File: config.mk
export PLATFORM = asap7
export DESIGN_NAME = vga_timing_sequencer_flat
export DESIGN_NICKNAME = d
export VERILOG_FILES = /design/src/rtl/vga_timing_sequencer_if.sv /design/src/rtl/vga_timing_sequencer.sv /design/src/flat_wrapper.sv
export SDC_FILE = /design/constraint.sdc
export NUM_CORES = 1
export LEC_CHECK = 0
export BUFFER_PORTS_ARGS = -buffer_cell BUFx2_ASAP7_75t_R
export CORE_AREA = 1 1 8.7 9.6
export CORNER = BC
export DETAILED_ROUTE_END_ITERATION = 8
export DIE_AREA = 0 0 9.7 10.6
export PLACE_DENSITY = 0.82
export SLEW_MARGIN = 20
export SYNTH_ARGS = -nofsm -noshare
export SYNTH_HDL_FRONTEND = slang
export SYNTH_SLANG_ARGS = --single-unit
export TNS_END_PERCENT = 10
File: constraint.sdc
# times in ps, capacitances in fF
create_clock -name clk -period 375 [get_ports clk]
set_input_delay 37.5 -clock clk [delete_from_list [all_inputs] [get_ports clk]]
set_output_delay 37.5 -clock clk [all_outputs]
set_load 1 [all_outputs]
File: src/rtl/vga_timing_sequencer_if.sv
// VGA timing sequencer bus: the raster-advance / swap-request inputs and
// every registered timing output, bundled so the renderers, the negedge
// output stage and the game logic can share one connection.
// master : the timing sequencer itself (drives the raster outputs)
// slave  : a consumer / controller of the raster (drives en and swap_req)
interface vga_timing_sequencer_if;
    logic        en;
    logic        swap_req;
    logic [10:0] hcount;
    logic [10:0] vcount;
    logic        hsync;
    logic        vsync;
    logic        blnk;
    logic        frame_start;
    logic        vblank_start;
    logic        swap_ack;
    logic        buf_sel;
    logic [23:0] rgb_out;

    modport master (
        input  en, swap_req,
        output hcount, vcount, hsync, vsync, blnk, frame_start,
               vblank_start, swap_ack, buf_sel, rgb_out
    );

    modport slave (
        output en, swap_req,
        input  hcount, vcount, hsync, vsync, blnk, frame_start,
               vblank_start, swap_ack, buf_sel, rgb_out
    );
endinterface

File: src/rtl/vga_timing_sequencer.sv
// VGA raster generator and frame-buffer swap arbiter.
// All outputs are registered and decoded from the next-state counter values,
// so every flag describes the same pixel as the hcount/vcount shown with it.
// The very first enabled cycle after reset shows pixel (0,0) with frame_start.
// Optional feature: define VGA_TEST_PATTERN_EN to drive an 8-bar colour
// pattern on rgb_out; otherwise rgb_out is tied to zero.
module vga_timing_sequencer #(
    parameter int H_ACTIVE = 800,
    parameter int H_FP     = 40,
    parameter int H_SYNC   = 128,
    parameter int H_BP     = 88,
    parameter int V_ACTIVE = 600,
    parameter int V_FP     = 1,
    parameter int V_SYNC   = 4,
    parameter int V_BP     = 23,
    parameter bit SYNC_POL = 1'b1
) (
    input  logic clk,
    input  logic rst,
    vga_timing_sequencer_if.master vga
);

    localparam int H_TOTAL = H_ACTIVE + H_FP + H_SYNC + H_BP;
    localparam int V_TOTAL = V_ACTIVE + V_FP + V_SYNC + V_BP;

    typedef enum logic [1:0] {
        IDLE,
        PENDING,
        ACK
    } swap_state_t;

    swap_state_t state;
    swap_state_t next_state;

    logic        primed;
    logic        req_held;
    logic        req_eff;
    logic        ack_next;
    logic [10:0] h_next;
    logic [10:0] v_next;
    logic        hsync_act;
    logic        vsync_act;
    logic        blank_next;
    logic        frame_next;
    logic        vblank_next;

    // Next raster position: the first enabled cycle after reset lands on
    // (0,0) instead of advancing, so frame_start is visible right away.
    always_comb begin
        h_next = vga.hcount;
        v_next = vga.vcount;
        if (!primed) begin
            h_next = '0;
            v_next = '0;
        end else if (vga.hcount == 11'(H_TOTAL - 1)) begin
            h_next = '0;
            if (vga.vcount == 11'(V_TOTAL - 1)) begin
                v_next = '0;
            end else begin
                v_next = vga.vcount + 11'd1;
            end
        end else begin
            h_next = vga.hcount + 11'd1;
        end
    end

    // Decode sync, blank and pulse flags from the next position.
    always_comb begin
        hsync_act   = (h_next >= 11'(H_ACTIVE + H_FP)) &&
                      (h_next <  11'(H_ACTIVE + H_FP + H_SYNC));
        vsync_act   = (v_next >= 11'(V_ACTIVE + V_FP)) &&
                      (v_next <  11'(V_ACTIVE + V_FP + V_SYNC));
        blank_next  = (h_next >= 11'(H_ACTIVE)) || (v_next >= 11'(V_ACTIVE));
        frame_next  = (h_next == 11'd0) && (v_next == 11'd0);
        vblank_next = (h_next == 11'd0) && (v_next == 11'(V_ACTIVE));
    end

    // Swap FSM next state: a request moves IDLE to PENDING, PENDING waits for
    // a cycle that shows vblank_start, ACK lasts one cycle. A pulse seen
    // while frozen is remembered in req_held and acted on once en returns.
    always_comb begin
        next_state = state;
        ack_next   = 1'b0;
        req_eff    = vga.swap_req | req_held;
        case (state)
            IDLE: begin
                if (req_eff) next_state = PENDING;
            end
            PENDING: begin
                if (vga.vblank_start) next_state = ACK;
            end
            ACK: begin
                next_state = req_eff ? PENDING : IDLE;
            end
            default: begin
                next_state = IDLE;
            end
        endcase
        ack_next = (next_state == ACK);
    end

    // Swap FSM state register; reset discards any pending swap.
    always_ff @(posedge clk) begin
        if (!rst) begin
            state <= IDLE;
        end else if (vga.en) begin
            state <= next_state;
        end
    end

    // Raster counters, registered timing outputs and the front-buffer select.
    always_ff @(posedge clk) begin
        if (!rst) begin
            primed           <= 1'b0;
            req_held         <= 1'b0;
            vga.hcount       <= '0;
            vga.vcount       <= '0;
            vga.hsync        <= ~SYNC_POL;
            vga.vsync        <= ~SYNC_POL;
            vga.blnk         <= 1'b0;
            vga.frame_start  <= 1'b0;
            vga.vblank_start <= 1'b0;
            vga.swap_ack     <= 1'b0;
            vga.buf_sel      <= 1'b0;
        end else if (vga.en) begin
            primed           <= 1'b1;
            req_held         <= 1'b0;
            vga.hcount       <= h_next;
            vga.vcount       <= v_next;
            vga.hsync        <= hsync_act ? SYNC_POL : ~SYNC_POL;
            vga.vsync        <= vsync_act ? SYNC_POL : ~SYNC_POL;
            vga.blnk         <= blank_next;
            vga.frame_start  <= frame_next;
            vga.vblank_start <= vblank_next;
            vga.swap_ack     <= ack_next;
            vga.buf_sel      <= vga.buf_sel ^ ack_next;
        end else if (vga.swap_req) begin
            req_held <= 1'b1;
        end
    end

`ifdef VGA_TEST_PATTERN_EN
    localparam int BAR_W = H_ACTIVE / 8;

    logic [2:0]  bar_idx;
    logic [23:0] rgb_next;

    // Colour-bar lookup for the next pixel; black whenever it is blanked.
    always_comb begin
        rgb_next = '0;
        bar_idx  = 3'(h_next / 11'(BAR_W));
        if (!blank_next) begin
            case (bar_idx)
                3'd0:    rgb_next = 24'hFFFFFF;
                3'd1:    rgb_next = 24'hFFFF00;
                3'd2:    rgb_next = 24'h00FFFF;
                3'd3:    rgb_next = 24'h00FF00;
                3'd4:    rgb_next = 24'hFF00FF;
                3'd5:    rgb_next = 24'hFF0000;
                3'd6:    rgb_next = 24'h0000FF;
                default: rgb_next = 24'h000000;
            endcase
        end
    end

    // Register the pattern alongside the counters.
    always_ff @(posedge clk) begin
        if (!rst) begin
            vga.rgb_out <= '0;
        end else if (vga.en) begin
            vga.rgb_out <= rgb_next;
        end
    end
`else
    assign vga.rgb_out = '0;
`endif

endmodule

File: src/flat_wrapper.sv
// flat-port wrapper written by rule: the top's interface ports become plain ports
module vga_timing_sequencer_flat 
#(
    parameter int H_ACTIVE = 800,
    parameter int H_FP     = 40,
    parameter int H_SYNC   = 128,
    parameter int H_BP     = 88,
    parameter int V_ACTIVE = 600,
    parameter int V_FP     = 1,
    parameter int V_SYNC   = 4,
    parameter int V_BP     = 23,
    parameter bit SYNC_POL = 1'b1
)
  (clk, rst, vga_en, vga_swap_req, vga_hcount, vga_vcount, vga_hsync, vga_vsync, vga_blnk, vga_frame_start, vga_vblank_start, vga_swap_ack, vga_buf_sel, vga_rgb_out);
  vga_timing_sequencer_if vga_i ();
  input  logic clk;
  input  logic rst;
  input wire logic [$bits(vga_i.en)-1:0] vga_en;
  input wire logic [$bits(vga_i.swap_req)-1:0] vga_swap_req;
  output wire logic [$bits(vga_i.hcount)-1:0] vga_hcount;
  output wire logic [$bits(vga_i.vcount)-1:0] vga_vcount;
  output wire logic [$bits(vga_i.hsync)-1:0] vga_hsync;
  output wire logic [$bits(vga_i.vsync)-1:0] vga_vsync;
  output wire logic [$bits(vga_i.blnk)-1:0] vga_blnk;
  output wire logic [$bits(vga_i.frame_start)-1:0] vga_frame_start;
  output wire logic [$bits(vga_i.vblank_start)-1:0] vga_vblank_start;
  output wire logic [$bits(vga_i.swap_ack)-1:0] vga_swap_ack;
  output wire logic [$bits(vga_i.buf_sel)-1:0] vga_buf_sel;
  output wire logic [$bits(vga_i.rgb_out)-1:0] vga_rgb_out;
  assign vga_i.en = vga_en;
  assign vga_i.swap_req = vga_swap_req;
  assign vga_hcount = vga_i.hcount;
  assign vga_vcount = vga_i.vcount;
  assign vga_hsync = vga_i.hsync;
  assign vga_vsync = vga_i.vsync;
  assign vga_blnk = vga_i.blnk;
  assign vga_frame_start = vga_i.frame_start;
  assign vga_vblank_start = vga_i.vblank_start;
  assign vga_swap_ack = vga_i.swap_ack;
  assign vga_buf_sel = vga_i.buf_sel;
  assign vga_rgb_out = vga_i.rgb_out;
  vga_timing_sequencer #(.H_ACTIVE(H_ACTIVE), .H_FP(H_FP), .H_SYNC(H_SYNC), .H_BP(H_BP), .V_ACTIVE(V_ACTIVE), .V_FP(V_FP), .V_SYNC(V_SYNC), .V_BP(V_BP), .SYNC_POL(SYNC_POL)) u_core (.clk(clk), .rst(rst), .vga(vga_i));
endmodule
# Yosys cells after proc, flatten, opt, wreduce, memory -nomap -nowiden
# Cells that the tools add are included.
[totals]
ff_bits = 33
inputBits = 4
word_cells = 49
[classes]
addsub = 2
n_lt_le_gt_ge = 6
n_eq_ne = 6
muxes = 11
n_bitwise = 3
n_reduce_logical = 9
[ops]
columns = ["operator", "count"]
rows = [
  ["11-bit 2-to-1 mux", 5],
  ["11-bit by 10-bit greater-or-equal comparator with 1-bit output, second input constant", 4],
  ["11-bit by 1-bit adder with 11-bit output, second input constant", 2],
  ["11-bit by 10-bit == test with 1-bit output, second input constant", 2],
  ["11-bit logical NOT", 2],
  ["11-bit by 10-bit < comparator with 1-bit output, second input constant", 2],
  ["11-bit == test, second input constant", 1],
  ["2-bit one-hot mux with 3 select lines", 1],
  ["2-bit == test, second input constant", 2],
  ["1-bit logical AND", 4],
  ["2-bit 2-to-1 mux", 2],
  ["1-bit 2-to-1 mux", 3],
  ["2-bit by 1-bit == test with 1-bit output, second input constant", 1],
  ["2-bit logical NOT", 1],
  ["2-bit OR reduction", 1],
  ["1-bit logical OR", 1],
  ["1-bit inverter", 1],
  ["1-bit OR", 1],
  ["1-bit XOR", 1],
]

# Longest topological paths before layout
# Gate-level depths: netlist of the first run.
[logic_depth]
depth_word = 7
ltp_mapped = 8
mapped_depth_nobuf = 6

# Worst setup path before layout of the first run
# Ideal clock, no wire load.
[synth_timing]
kind = "flip-flop to flip-flop"
start = "register, netlist name u_core.vga.hcount[2]"
end = "register, netlist name u_core.vga.vsync"
setup_time_ps = 15.3
arrival_time_ps = 215.4
t_required_ps = 359.7
setup_slack_ps = 144.3
path_stages_with_launch = 9
path_buffers = 2
cell_sequence = "DFFHQNx1 > BUFx6f > OR3x1 > BUFx6f > OR4x1 > OR5x1 > AOI21x1 > AND5x2 > AO32x2"
[synth_via]
elab_chain_cells = 6
word_cells_on_any_way = 7
classes_between = "2 x order compare; 1 x eq/ne; 3 x mux; 1 x reduce/logical"
[synth_lines]
columns = ["item", "line_no", "source"]
rows = [
  ["11-bit == test (*)", "vga_timing_sequencer.sv:55", "end else if (vga.hcount == 11'(H_TOTAL - 1)) begin"],
  ["11-bit 2-to-1 mux (*)", "vga_timing_sequencer.sv:55", ""],
  ["11-bit 2-to-1 mux (*)", "vga_timing_sequencer.sv:52", "if (!primed) begin"],
  ["11-bit by 10-bit greater-or-equal comparator with 1-bit output / 11-bit by 10-bit < comparator with 1-bit output (equally long branches)", "vga_timing_sequencer.sv:71, vga_timing_sequencer.sv:72", ""],
  ["1-bit logical AND (*)", "vga_timing_sequencer.sv:71", "vsync_act = (v_next >= 11'(V_ACTIVE + V_FP)) &&"],
  ["1-bit 2-to-1 mux (*)", "vga_timing_sequencer.sv:131", "vga.vsync <= vsync_act ? SYNC_POL : ~SYNC_POL;"],
]
# Every way passes the cells marked *; elsewhere a longest branch is shown, timed or not.
# A chain may end at the register's enable or synchronous reset.

# Final worst setup path of the first run
[layout_timing]
start = "register, netlist name u_core.vga.hcount[7]"
end = "register, netlist name u_core.vga.frame_start"
[layout_via]
elab_chain_cells = 5
word_cells_on_any_way = 9
classes_between = "1 x add/sub; 1 x eq/ne; 4 x mux; 3 x reduce/logical"
[layout_lines]
columns = ["item", "line_no", "source"]
rows = [
  ["11-bit by 1-bit adder with 11-bit output / 11-bit == test (equally long branches)", "vga_timing_sequencer.sv:63, vga_timing_sequencer.sv:55", ""],
  ["11-bit 2-to-1 mux", "vga_timing_sequencer.sv:55", ""],
  ["11-bit 2-to-1 mux", "vga_timing_sequencer.sv:52", ""],
  ["11-bit logical NOT", "vga_timing_sequencer.sv:74", "frame_next = (h_next == 11'd0) && (v_next == 11'd0);"],
  ["1-bit logical AND (*)", "vga_timing_sequencer.sv:74", ""],
]
# Marks and branches as above.

==> impl_metrics.json, run 1 <==
{
  "status": "finished clean",
  "grt_pass1_wl_um": 1210,
  "peakVddDrop_uv": 1270,
  "p_int_w": 0.000172,
  "power.density_nw_per_um2": 6240,
  "cts_made_buffers": 5,
  "clk_pin_slew_ps": 22,
  "wl_per_cell_um": 2.02,
  "grt_max_degree": 21,
  "hold_class": "in -> reg",
  "cpPeakStageDelay_ps": 59,
  "cts_resized": 0,
  "place_congestion": 0.545,
  "crit_buf_inv": 0,
  "diodes": 0,
  "finalCritPeriodShare": 0.686,
  "r2r_setup_slack_ps": 118,
  "period_needed_ps": 257,
  "rr_worst_depth": 6,
  "cts_setup_buffers": 0,
  "ioPinCount": 57,
  "row_count": 31,
  "layout.nets": 327,
  "worstHoldEndpoint": "u_core.req_held",
  "power_leakage_nw": 21.7,
  "crit_family": "simple AND/OR/NAND/NOR gates",
  "seqPwrFrac": 0.562,
  "critPathCaptureType": "flop",
  "netlist_instances": 306,
  "final_cell_count_no_fill": 386,
  "syn2layout_area_growth_pct": 6.04,
  "die_x_um": 9.70,
  "overflow": 0,
  "worstPathArrival_ps": 287,
  "netlist_area_um2": 35.9,
  "cts_tree": "built",
  "core_area_um2": 64.2,
  "first_global_vias": 2540,
  "die_h_um": 10.6,
  "yosysWarnings": 1,
  "drtIter0Drc": 50,
  "nFillCells": 384,
  "clock_power_share": 0.317,
  "hp-start": "vga_swap_req",
  "synth_cell_types": 37,
  "drt_wl_total_um": 778,
  "max-slew-margin-rel": 0.723,
  "fin_util": 0.594,
  "max_freq_mhz": 3880,
  "dieArea_um2": 103,
  "clock_path_buffers": 2,
  "start_util": 0.560,
  "drc": 0,
  "ctsHtreeMaxLevel": 2,
  "ys_async_sr_fraction": 0,
  "avgViaCountPerCell": 7.28,
  "critPathLaunchType": "flop",
  "drive_above_1_share": 0.312,
  "path_class": "reg -> reg",
  "dp_slack_ps": 121,
  "insertion_delay_ps": 38,
  "io_buffers": 32,
  "holdPathStages": 2,
  "r2r_end": "u_core.vga.frame_start",
  "path_cells": "AND2x2, AND4x1, AND5x1, OR3x1, AND5x1, AO32x1",
  "hold_viol": 0,
  "holdBufCountCts": 0,
  "drtPass1Iterations": 3,
  "cp.required_ps": 405,
  "r2r-start": "u_core.vga.hcount[7]",
  "worst_path_most_repeated_cell": "AND5x1",
  "setup_ws_ps": 118,
  "crit_fanout": 12,
  "tightest_slew_ps": 88.8,
  "swShare": 0.277,
  "dp_hpwl_um": 595,
  "rsz0062_at_grt": "false",
  "cpMaxStageDelayCell": "DFFHQNx1",
  "ant_nets": 0,
  "syn_area_per_cell_um2": 0.117,
  "globalRouteTotalUtil": 0.0916,
  "clock_sinks": 32,
  "clock_skew_ps": 2.53,
  "pwr-share-comb": 0.121,
  "vias": 2812,
  "dpl.cell_count": 378,
  "ys_ff_latch": 32,
  "drv_cap": 0,
  "synth_top_flop_cell": "DFFHQNx1",
  "drv_slew": 0,
  "power.switching_w": 0.0000660,
  "final-setup-viol-count": 0,
  "synth-seq-area-share": 0.260,
  "tns_ps": 0,
  "cts-root-buf": "BUFx2"
}
==> cells in the final DEF, fill, tap and decap left out, types with 2 or more instances in the layout <==
| cell | instances |
|---|---|
| OAI22x1 | 3 |
| AO221x1 | 3 |
| INVx1 | 36 |
| AO22x1 | 8 |
| AND4x1 | 8 |
| NOR2x1 | 17 |
| OR4x1 | 10 |
| BUFx2 | 39 |
| OAI21x1 | 5 |
| NOR3x1 | 2 |
| NAND2x1 | 15 |
| AND2x2 | 12 |
| TIELOx1 | 24 |
| OA211x2 | 11 |
| OA21x2 | 17 |
| OR5x1 | 7 |
| AO21x1 | 14 |
| AND5x1 | 4 |
| XNOR2x2 | 3 |
| AND3x1 | 12 |
| AO32x1 | 3 |
| AO31x2 | 6 |
| OR2x2 | 4 |
| OR3x1 | 12 |
| AOI21x1 | 5 |
| DFFHQNx1 | 32 |
| OA31x2 | 3 |
==> state kept, by name, summed over array words and instances (netlist names) <==
register and cells:
u_core.vga.hsync 1, u_core.primed 1, u_core.vga.blnk 1, u_core.vga.buf_sel 1, u_core.vga.vblank_start 1, u_core.vga.hcount 11
u_core.vga.vcount 11, u_core.req_held 1, u_core.vga.vsync 1, u_core.vga.frame_start 1, u_core.state 2
==> routing by layer <==
metal,GRT usage,up-vias,wire length (um)
M7,0,-,0
M6,0,0,0
M5,0.0353,0,35
M4,0.0282,39,97
M3,0.178,235,363
M2,0.206,1462,282
M1,-,1076,-
==> area by class of cell <==
type | count | area [um^2] | share of cell area
well taps | 62 | 1.81 | 0.0474
tie cells | 24 | 1.05 | 0.0275
repair buffers | 33 | 2.42 | 0.0635
multi-input cells | 191 | 21.3 | 0.559
flip-flops and latches | 32 | 9.33 | 0.245
clock buffers | 8 | 0.627 | 0.0164
inverters | 36 | 1.57 | 0.0413
==> worst register-to-register path, stage by stage, from the launching register on <==
cell and delay, ps:
DFFHQNx1 59, AND2x2 24, AND4x1 56, AND5x1 45
OR3x1 18, AND5x1 29, AO32x1 18
==> power by group through the flow <==
stage          clock network, W  registers (W)   logic, W
2_1_floorplan                 0       0.000137  0.0000325
3_3_place_gp                  0       0.000139  0.0000282
3_5_place_dp                  0       0.000139  0.0000285
4_1_cts               0.0000757       0.000134  0.0000286
5_1_grt               0.0000800       0.000134  0.0000303
6_report              0.0000753       0.000134  0.0000288
==> worst max path at each step <==
stage	startpoint	cells after the start	to	slack [ps]
floorplan	u_core.vga.hcount[2]	8	u_core.vga.vsync	144
global placement	u_core.vga.hcount[7]	6	u_core.vga.frame_start	123
detailed placement	u_core.vga.hcount[7]	6	u_core.vga.frame_start	121
CTS	u_core.vga.hcount[7]	6	u_core.vga.frame_start	121
global route	u_core.vga.hcount[7]	6	u_core.vga.frame_start	112
finish	u_core.vga.hcount[7]	6	u_core.vga.frame_start	118
==> kinds of logic after synthesis <==
| logic type | after synthesis | share of synthesized area |
|---|---|---|
| simple gates | 105 | 0.284 |
| compound gates | 83 | 0.296 |
| buf+inv | 82 | 0.146 |
| flops | 32 | 0.260 |
| xor+xnor | 3 | 0.0134 |
| other cells | 1 | 0.00122 |
==> stage by stage <==
step | total power (W) | hold WS (ps) | cell area, um^2
after floorplan | 0.000169 | 43.1 | 36.9
after global placement | 0.000167 | 44.5 | 37.5
after detailed placement | 0.000167 | 44.3 | 37.5
after CTS | 0.000238 | 13.5 | 38.1
after global routing | 0.000244 | 12.1 | 38.1
final | 0.000238 | 13.8 | 38.1
==> cell usage after synthesis (10+ instances only) <==
library cell	instances	area, um^2
BUFx2	39	2.84
INVx1	36	1.57
DFFHQNx1	32	9.33
NOR2x1	17	1.49
OA21x2	17	1.74
NAND2x1	15	1.31
AO21x1	14	1.22
AND2x2	12	1.05
AND3x1	12	1.05
OR3x1	12	1.05
OA211x2	11	1.28
OR4x1	10	1.02
Power figures use the tool's default switching activity.
==> run 2, diff against run 1 <==
--- a/config.mk
+++ b/config.mk
@@ -6,11 +6,11 @@
 export NUM_CORES = 1
 export LEC_CHECK = 0
 export BUFFER_PORTS_ARGS = -buffer_cell BUFx2_ASAP7_75t_R
-export CORE_AREA = 1 1 8.7 9.6
+export CORE_AREA = 1 1 8.8 9.8
 export CORNER = BC
 export DETAILED_ROUTE_END_ITERATION = 8
-export DIE_AREA = 0 0 9.7 10.6
-export PLACE_DENSITY = 0.82
+export DIE_AREA = 0 0 9.8 10.8
+export PLACE_DENSITY = 0.8
 export SLEW_MARGIN = 20
 export SYNTH_ARGS = -nofsm -noshare
 export SYNTH_HDL_FRONTEND = slang
==> constraint.sdc (replaced) <==
# times in ps, capacitances in fF
create_clock -name clk -period 250 [get_ports clk]
set_input_delay 25 -clock clk [delete_from_list [all_inputs] [get_ports clk]]
set_output_delay 25 -clock clk [all_outputs]
set_load 1 [all_outputs]
==> run 2 against run 1 <==
Hold slack got worse by 1.3 ps. Routed wire length rose by 3.9%. Die area rose by 2.9%. Final cell count increased by 4.7%. Critical path type unchanged. Highest routed layer unchanged.
==> impl_metrics.json, run 2 (same netlist as run 1, synthesis figures left out) <==
{
  "status": "finished clean",
  "swShare": 0.277,
  "wl_per_cell_um": 2.00,
  "final_common_cell": "BUFx2",
  "period_needed_ps": 236,
  "crit_fanout": 8,
  "power.density_nw_per_um2": 9580,
  "holdPathStages": 3,
  "drt_wl_total_um": 808,
  "clock_skew_ps": 3.19,
  "tns_ps": 0,
  "power.switching_w": 0.000105,
  "r2r_setup_slack_ps": 14,
  "overflow": 0,
  "peakVddDrop_uv": 2090,
  "clk_pin_slew_ps": 25,
  "drtIter0Drc": 59,
  "hold_class": "in -> reg",
  "syn2layout_area_growth_pct": 10.4,
  "rr_worst_depth": 5,
  "p_int_w": 0.000275,
  "first_global_vias": 2654,
  "reg.largest.list": "u_core.vga.hcount: 11 flops, u_core.vga.vcount: 11 flops, u_core.state: 2 flops",
  "cts_made_buffers": 5,
  "pwr-share-comb": 0.129,
  "die_h_um": 10.8,
  "nFillCells": 373,
  "clock_sinks": 32,
  "power_leakage_nw": 23.8,
  "ant_nets": 0,
  "mostFrequentLayoutCells": "BUFx2, INVx1, DFFHQNx1",
  "hp-start": "vga_swap_req",
  "place_congestion": 0.590,
  "cts-root-buf": "BUFx2",
  "grt_max_degree": 21,
  "max-slew-margin-rel": 0.803,
  "worstPathArrival_ps": 268,
  "finalCritPeriodShare": 0.945,
  "rsz0062_at_grt": "false",
  "dpl.cell_count": 395,
  "clock_path_buffers": 2,
  "die_x_um": 9.80,
  "final_cell_count_no_fill": 404,
  "multi_input_area_um2": 21.3,
  "drc": 0,
  "dp_hpwl_um": 625,
  "drv_slew": 0,
  "row_count": 32,
  "drv_cap": 0,
  "critPathCaptureType": "flop",
  "layout.nets": 343,
  "seqPwrFrac": 0.521,
  "cts_tree": "built",
  "start_util": 0.539,
  "globalRouteTotalUtil": 0.0933,
  "critPathLaunchType": "flop",
  "core_area_um2": 66.7,
  "io_buffers": 32,
  "drtPass1Iterations": 2,
  "clock_power_share": 0.350,
  "insertion_delay_ps": 39,
  "drive_above_1_share": 0.344,
  "r2r_end": "u_core.vga.vsync",
  "vias": 3000,
  "diodes": 0,
  "cts_setup_buffers": 0,
  "final-setup-viol-count": 0,
  "tightest_slew_ps": 63.0,
  "worstHoldEndpoint": "u_core.req_held",
  "ioPinCount": 57,
  "max_freq_mhz": 4230,
  "dieArea_um2": 106,
  "avgViaCountPerCell": 7.43,
  "hold-worst-slack_ps": 12.6,
  "path_class": "reg -> reg",
  "hold_viol": 0,
  "grt_pass1_wl_um": 1250,
  "register_area_um2": 9.33,
  "r2r-start": "u_core.vga.hcount[3]",
  "cp.required_ps": 281,
  "ctsHtreeMaxLevel": 2
}
-- run 2: changes by cell type in the layout (fill, tap and decap cells not counted) --
| cell | before | now |
|---|---|---|
| BUFx12 | 0 | 1 |
| BUFx3 | 1 | 16 |
| BUFx4f | 1 | 0 |
| INVx3 | 0 | 1 |
-- run 2: worst max path at each step --
stage / from / endpoint / slack (ps) / cells after the start
after global placement: u_core.vga.hcount[3] / u_core.vga.vsync / 19 / 5
after CTS: u_core.vga.hcount[3] / u_core.vga.blnk / 17 / 5
after detailed placement: u_core.vga.hcount[3] / u_core.vga.vsync / 16 / 5
final: u_core.vga.hcount[3] / u_core.vga.vsync / 14 / 5
after floorplan: u_core.vga.hcount[2] / u_core.vga.vsync / 19 / 8
after global routing: u_core.vga.hcount[3] / u_core.vga.vsync / 10 / 5
-- run 2: routing by layer --
layer | share of wire | routed length, um | track usage | up-vias
M1 | - | - | - | 1108
M2 | 0.35 | 286 | 0.197 | 1600
M3 | 0.48 | 389 | 0.189 | 252
M4 | 0.12 | 100 | 0.0368 | 40
M5 | 0.040 | 32 | 0.0301 | 0
M6 | 0 | 0 | 0 | 0
M7 | 0 | 0 | 0 | -
-- run 2: power by group through the flow --
stage / combinational [W] / sequential [W] / clock (W)
final: 0.0000492 / 0.000198 / 0.000133
after global routing: 0.0000515 / 0.000198 / 0.000140
after global placement: 0.0000478 / 0.000206 / 0
after floorplan: 0.0000488 / 0.000205 / 0
after detailed placement: 0.0000481 / 0.000206 / 0
after CTS: 0.0000483 / 0.000198 / 0.000134
-- run 2: final cells by class --
class	count	area share
clock inverter	1	0.00184
sequential	32	0.235
clock buffer	7	0.0169
tap	64	0.0470
multi-input combinational	191	0.537
inverter	36	0.0397
tie	24	0.0265
timing repair buffer	49	0.0959
-- run 2: critical path: stages (launching register included) --
cell      delay, ps
DFFHQNx1         57
OR5x1            56
OR5x1            41
AOI221x1         17
AND5x2           33
AO32x2           22
-- run 2: timing repair --
| item | 4_1_cts | 5_1_grt |
|---|---|---|
| endpoints found under the hold margin | 0 | 1 |
| resized for setup | 0 | 0 |
| hold buffers | 0 | 1 |
-- run 2: per-stage QoR --
step	util	power, W	setup slack (ps)	instance area (um^2)
finish	0.595	0.000380	13.8	39.7
global route	0.595	0.000389	10.2	39.7
CTS	0.594	0.000380	16.9	39.6
detailed placement	0.582	0.000254	15.8	38.9
global placement	0.582	0.000254	18.8	38.9
floorplan	-	0.000254	19.3	36.9
